==> config.mk <==
export PLATFORM = ihp-sg13g2
export DESIGN_NAME = vram_arbiter
export DESIGN_NICKNAME = d
export VERILOG_FILES = /design/src/rtl/vram_arb_pkg.sv /design/src/rtl/vram_arb_guard.sv /design/src/rtl/vram_arbiter.sv
export SDC_FILE = /design/constraint.sdc
export NUM_CORES = 1
export LEC_CHECK = 0
export BUFFER_PORTS_ARGS = -buffer_cell sg13g2_buf_2
export CORE_UTILIZATION = 55
export CTS_CLUSTER_DIAMETER = 200
export CTS_CLUSTER_SIZE = 7
export DETAILED_ROUTE_END_ITERATION = 10
export HOLD_SLACK_MARGIN = 0.03
export PLACE_DENSITY = 0.9
export SKIP_CTS_REPAIR_TIMING = 1
export SYNTH_ARGS = -nofsm -noshare
export SYNTH_HDL_FRONTEND = slang
export SYNTH_SLANG_ARGS = --single-unit
==> constraint.sdc <==
create_clock -name sys_clk -period 1.73 [get_ports sys_clk]
set_input_delay 0.0865 -clock sys_clk [delete_from_list [all_inputs] [get_ports sys_clk]]
set_output_delay 0.0865 -clock sys_clk [all_outputs]
set_load 0.05 [all_outputs]
==> src/rtl/vram_arb_pkg.sv <==
// vram_arb_pkg: state encoding, requester selects and parameter checks shared by the vram_arbiter slice
package vram_arb_pkg;
  typedef enum logic [1:0] {IDLE, CPU_ACC, VID_ACC, RECOVER} state_t;
  typedef enum logic {SEL_CPU, SEL_VID} sel_t;
  function automatic bit acc_cyc_ok(input int n);
    return n >= 1;
  endfunction
endpackage

==> src/rtl/vram_arb_guard.sv <==
// vram_arb_guard: counts video grants taken over a pending CPU and forces a CPU grant at MAX_WAIT (used with VRAM_ARB_STARVE_EN)
module vram_arb_guard
#(
  parameter int MAX_WAIT = 8
)(
  input  logic sys_clk,
  input  logic sys_rst,
  input  logic idle,
  input  logic cpu_req,
  input  logic vid_grant,
  input  logic cpu_grant,
  output logic force_cpu
);
  localparam int WW = $clog2(MAX_WAIT + 1);
  localparam logic [WW-1:0] LIMIT = WW'(MAX_WAIT);
  logic [WW-1:0] wait_cnt;
  // clear when the CPU is served or gives up, otherwise count video grants that bypass it
  always_ff @(posedge sys_clk)
    if (sys_rst || cpu_grant || (idle && !cpu_req)) wait_cnt <= '0;
    else if (vid_grant && cpu_req && wait_cnt != LIMIT) wait_cnt <= wait_cnt + 1'b1;
  assign force_cpu = wait_cnt == LIMIT;
endmodule

==> src/rtl/vram_arbiter.sv <==
// vram_arbiter: sequences the shared SRAM between CPU and video ports; VRAM_ARB_STARVE_EN adds the CPU starvation guard
module vram_arbiter
  import vram_arb_pkg::*;
#(
  parameter int AW       = 15,
  parameter int DW       = 8,
  parameter int ACC_CYC  = 2,
  parameter int MAX_WAIT = 8
)(
  input  logic          sys_clk,
  input  logic          sys_rst,
  input  logic          cpu_req,
  input  logic          cpu_we,
  input  logic [AW-1:0] cpu_addr,
  input  logic [DW-1:0] cpu_wdata,
  output logic [DW-1:0] cpu_rdata,
  output logic          cpu_ack,
  output logic          cpu_rdy,
  input  logic          vid_req,
  input  logic [AW-1:0] vid_addr,
  output logic [DW-1:0] vid_rdata,
  output logic          vid_ack,
  output logic [AW-1:0] mem_addr,
  output logic [DW-1:0] mem_wdata,
  output logic          mem_drive,
  input  logic [DW-1:0] mem_rdata,
  output logic          mem_cs_n,
  output logic          mem_oe_n,
  output logic          mem_we_n,
  output logic          busy
);
  localparam int CW = $clog2(ACC_CYC + 1);
  localparam logic [CW-1:0] CNT_LOAD = CW'(ACC_CYC - 1);
  if (!acc_cyc_ok(ACC_CYC)) begin : g_bad_acc
    $error("vram_arbiter: ACC_CYC must be >= 1");
  end
  if (MAX_WAIT < 1) begin : g_bad_wait
    $error("vram_arbiter: MAX_WAIT must be >= 1");
  end
  state_t        state, state_n;
  logic [CW-1:0] cnt, cnt_n;
  logic          wr, wr_n;
  sel_t          sel;
  logic          grant, last, acc_n, we_strobe, force_cpu;
`ifdef VRAM_ARB_STARVE_EN
  vram_arb_guard #(.MAX_WAIT(MAX_WAIT)) u_guard (
    .sys_clk   (sys_clk),
    .sys_rst   (sys_rst),
    .idle      (state == IDLE),
    .cpu_req   (cpu_req),
    .vid_grant (grant && sel == SEL_VID),
    .cpu_grant (grant && sel == SEL_CPU),
    .force_cpu (force_cpu)
  );
`else
  assign force_cpu = 1'b0;
`endif
  assign busy    = state != IDLE;
  assign cpu_rdy = !cpu_req || cpu_ack;
  // next state, grant decision and the strobe pattern for the cycle after this edge
  always_comb begin
    state_n = state;
    cnt_n   = cnt;
    wr_n    = wr;
    sel     = SEL_CPU;
    grant   = 1'b0;
    last    = (state == CPU_ACC || state == VID_ACC) && cnt == '0;
    case (state)
      IDLE:
        if (vid_req && !force_cpu) begin
          state_n = VID_ACC;
          sel     = SEL_VID;
          wr_n    = 1'b0;
          cnt_n   = CNT_LOAD;
          grant   = 1'b1;
        end else if (cpu_req) begin
          state_n = CPU_ACC;
          wr_n    = cpu_we;
          cnt_n   = CNT_LOAD;
          grant   = 1'b1;
        end
      CPU_ACC, VID_ACC:
        if (cnt == '0) state_n = RECOVER;
        else cnt_n = cnt - 1'b1;
      default: state_n = IDLE;
    endcase
    acc_n     = state_n == CPU_ACC || state_n == VID_ACC;
    we_strobe = acc_n && wr_n && (ACC_CYC == 1 || cnt_n != CNT_LOAD);
  end
  // sequencer state and registered SRAM strobes so the pins change cleanly on the clock
  always_ff @(posedge sys_clk)
    if (sys_rst) begin
      state     <= IDLE;
      cnt       <= '0;
      wr        <= 1'b0;
      mem_cs_n  <= 1'b1;
      mem_oe_n  <= 1'b1;
      mem_we_n  <= 1'b1;
      mem_drive <= 1'b0;
    end else begin
      state     <= state_n;
      cnt       <= cnt_n;
      wr        <= wr_n;
      mem_cs_n  <= !acc_n;
      mem_oe_n  <= !(acc_n && !wr_n);
      mem_we_n  <= !we_strobe;
      mem_drive <= acc_n && wr_n;
    end
  // address/data latching at grant, read capture on the last access cycle, ack in RECOVER
  always_ff @(posedge sys_clk)
    if (sys_rst) begin
      mem_addr  <= '0;
      mem_wdata <= '0;
      cpu_rdata <= '0;
      vid_rdata <= '0;
      cpu_ack   <= 1'b0;
      vid_ack   <= 1'b0;
    end else begin
      if (grant) mem_addr <= sel == SEL_VID ? vid_addr : cpu_addr;
      if (grant && sel == SEL_CPU && cpu_we) mem_wdata <= cpu_wdata;
      if (last && state == CPU_ACC && !wr) cpu_rdata <= mem_rdata;
      if (last && state == VID_ACC) vid_rdata <= mem_rdata;
      cpu_ack <= last && state == CPU_ACC;
      vid_ack <= last && state == VID_ACC;
    end
endmodule

* After elaboration in Yosys (flattened, before gate mapping)
Index checks and enable logic that the tools add are counted.
** Storage, ports and cells
- Bits in registers :: 50
- Input port bits :: 51
- Output and inout port bits :: 47
- Word-level logic and storage cells :: 59
** Cells by class
- $add $sub $neg :: 1
- Eq/ne operators :: 5
- Multiplexer cells :: 17
- Bitwise gates (word level) :: 1
- Reduce and logical (&&, ||, !) cells :: 22
** Operators with widths (number)
- 15-bit two-way mux :: 1
- 2-bit two-way mux :: 6
- 1-bit logical AND :: 9
- 1-bit two-way mux :: 8
- 2-bit case mux with 2 select lines :: 2
- 1-bit logical NOT :: 6
- 2-bit by 1-bit equality test with 1-bit output, second input constant :: 2
- 2-bit equality test, second input constant :: 2
- 2-bit logical NOT :: 2
- 1-bit logical OR :: 3
- 2-bit by 1-bit != test with 1-bit output, second input constant :: 1
- 2-bit nonzero test :: 1
- 2-bit OR reduction :: 1
- 2-bit by 1-bit subtractor with 2-bit output, second input constant :: 1
- 1-bit NOT :: 1

* Depth between registers and ports, before layout
- Word-level depth :: 8
- Gate-level depth with buffers :: 7
- Depth with buffers taken out :: 4

* Worst setup path after synthesis
OpenSTA, ideal clock, no wires.
- Path kind :: flip-flop to flip-flop
- Start :: register state[0]
- End :: register mem_addr[10]
- Library setup time :: 123 ps
- Data arrival time :: 841 ps
- Data required time :: 1607 ps
- Setup slack :: 767 ps
- Stages on the path, launching flop included :: 7
- Buffers on the path :: 2
- Period minus slack after synthesis :: 963 ps
- Cells stage by stage :: dfrbpq_1 buf_16 nor2_2 nor2b_2 buf_8 o21ai_1 a21oi_2
** On the way
- Longest elaborated chain between the ends :: 3
- Elaborated cells between the ends (all ways) :: 4
- Those cells by class :: mux (3); reduce/logical (1)
** RTL lines
- start: declaration :: line vram_arbiter.sv:40 : state_t state, state_n;
- start signal: assignment :: line vram_arbiter.sv:101 : state <= state_n;
- 2-bit logical NOT (*) :: line vram_arbiter.sv:68 : case (state)
- 1-bit two-way mux :: line vram_arbiter.sv:68
- 15-bit two-way mux :: line vram_arbiter.sv:119 : if (grant) mem_addr <= sel == SEL_VID ? vid_addr : cpu_addr;
- end signal: assignment :: line vram_arbiter.sv:119
- end: declaration :: line vram_arbiter.sv:23 : output logic [AW-1:0] mem_addr,
Mark *: on every way between the ends. The rest lies on a longest branch, timed or not.
A chain may end at the register's enable or synchronous reset.

* Final worst setup path
- Start :: register state[0]
- End :: output busy
** On the way
- Longest elaborated chain between the ends :: 1
** RTL lines
- 2-bit nonzero test :: line vram_arbiter.sv:58 : assign busy = state != IDLE;
- end: declaration :: line vram_arbiter.sv:30 : output logic busy
No other way between the ends.

==> flow_summary.ini <==
[outcome]
outcome = finished, final reports clean

[floorplanning]
core-area_mm2 = 0.007845
start_util = 0.5754
die_w_um = 125.6
ios = 98
fp-row-count = 23
die_h_um = 125.6
tapCellCount = 0
die_area_mm2 = 0.01577

[timing]
drv_fanout = 0
finalCritPeriodShare = 0.7810
fin_skew_ns = 0.007018
period_minus_slack_ns = 1.351
slew_violations = 0
setup_viol = 0
hold_viol = 0
tightest_slew_ns = 0.3983
fmax_ghz = 0.7402
setup_tns_ns = 0
rsz0062_at_grt = no
slew_headroom = 0.8412

[critical_path]
rr_endpoint = mem_addr[13]
worstPathRequired_ns = 1.64
rrSetupSlack_ns = 0.49
ff2ff_path_depth = 7
critPathLaunchType = flip-flop
critPathMaxFanout = 8
worst_ep_arrival_time_ns = 1.26
critPathKind = reg -> out
r2r_start = state[0]
critPathLaunch = state[0]
critPathCaptureType = primary output

[cells_and_area]
layout-drive-gt1-share = 0.3044
antenna_cells = 0
final_net_count = 474
areaGrowthSynthToFinish_pct = 31.59
regArea_mm2 = 0.002449
final_cell_area_mm2 = 0.005940
multi_input_area_mm2 = 0.001691
fillers = 344

[global_routing]
grt_pass1_wl_um = 14750
grt_max_degree = 9
track_usage = 0.08506
grt_pass1_vias = 2232
antenna_found_initial = 0
grt_overflow = 0

[clock_tree]
path_clk_slew_ns = 0.04
cts_root_buf = buf_4
cts_buffers = 9
cts_sinks = 50
cts-htree-levels = 3
cts_tree = built
clockBufferDepth = 2
clock_latency_ns = 0.23

[yosys]
yosysSeqAreaShare = 0.5426
synthTopCellsByArea = dfrbpq_1, a21oi_1, nand2_1
ys.flop_type = dfrbpq_1
avgSynthCellArea_um2 = 18.06
yosys_warnings = 1
post_synth_instance_area_mm2 = 0.004514
yosysTopAreaCellShare = 0.5426
ys_ff_latch = 50
synthDistinctLibCells = 28
synth_top_area_cell = dfrbpq_1
synthCells = 250

[drt]
drt_pass1_iterations = 4
dr_total_vias = 2227
drcViolationCount = 0
viasPerCell = 5.215
ant_nets = 0
wl_per_cell_um = 23.02
drtIter0Drc = 159
wl_um = 9828

[min_path]
min_to = vid_rdata[2]
whs_path_depth = 3
hp-class = in -> reg
hold_start = mem_rdata[2]

[place]
place_area_mm2 = 0.005597
portBuffers = 97
gp_congestion = 0.4903
dp_hpwl_um = 7967

[power_and_ir_drop]
p_per_area_mw_per_mm2 = 468.0
p_leak_uw = 0.1581
vdd_drop_max_uv = 5195

[run]
maxCapViolations = 0
## layout by cell type, fill, tap and decap left out, drive strengths merged
cell	n
tiehi	50
nand2b	13
nor4	1
or2	1
a221oi	1
and4	2
o21ai	20
buf	131
nand3b	2
inv	11
nor2b	2
nand3	5
and3	16
xor2	1
a21oi	58
dlygate4sd3	11
nor2	8
a22oi	2
nand2	42
dfrbpq	50
## through the flow
step	std cells	hold WS (ns)	total power [µW]	utilization	setup slack [ns]
floorplan	299	0.1923	2204	-	0.7666
global placement	401	0.2303	2310	0.7135	0.5651
detailed placement	401	0.2345	2325	0.7135	0.5093
CTS	416	-0.008426	2772	0.7343	0.3797
global route	427	0.03113	2882	0.7572	0.2619
finish	427	0.04357	2780	0.7572	0.3789
## final cells by class
cell class / instances / share of cell area
tie cells: 50 / 0.06109
multi-input cells: 174 / 0.2847
clock buffers: 9 / 0.02199
repair buffers: 133 / 0.2092
flip-flops and latches: 50 / 0.4123
clock inverters: 6 / 0.005498
inverters: 5 / 0.005192
## state kept, by name (all words and copies together), names as in the netlist
name / flops
mem_drive: 1
mem_cs_n: 1
mem_wdata: 8
cpu_rdata: 8
state: 2
cpu_ack: 1
wr: 1
mem_oe_n: 1
mem_we_n: 1
vid_ack: 1
cnt: 2
vid_rdata: 8
mem_addr: 15
## logic make-up (layout without fill, tap and decap cells)
group	after synthesis	in the layout	share of synthesized area
compound gates	81	81	0.1829
xor+xnor	1	1	0.003215
buf+inv	25	153	0.08119
flops	50	50	0.5426
other cells	1	50	0.001608
simple gates	92	92	0.1885
## layer usage
layer / wire length [µm] / vias to the layer above / track usage / part of all wire
Metal5: 0 / - / 0 / 0
Metal4: 294 / 0 / 0 / 0.030
Metal3: 3475 / 56 / 0.1071 / 0.35
Metal1: - / 1192 / - / -
Metal2: 6058 / 979 / 0.2520 / 0.62
## synth_stat cells (all sizes together) (2+ instances only)
master  number
inv          5
buf         20
nand2b      13
and4         2
nor2         8
nand2       42
a21oi       58
nand3        5
dfrbpq      50
a22oi        2
and3        16
nand3b       2
o21ai       20
nor2b        2
## power by group
part	switching (µW)	internal, µW
Clock	257	202
Combinational	390	200
Sequential	41.1	1690
Total	688	2090
## critical path, cell delays in order, from the launching register on
cell,delay [ns]
dfrbpq_1,0.23
nor2_2,0.13
buf_1,0.15
buf_1,0.15
buf_1,0.18
inv_1,0.06
buf_2,0.14
## how the worst max path moves through the flow
stage,end,depth (start not counted)
6_report,busy,6
5_1_grt,busy,6
4_1_cts,busy,6
3_5_place_dp,mem_addr[13],7
3_3_place_gp,mem_addr[5],7
2_1_floorplan,mem_addr[10],6
No activity file was read; power rests on OpenSTA's default activity.
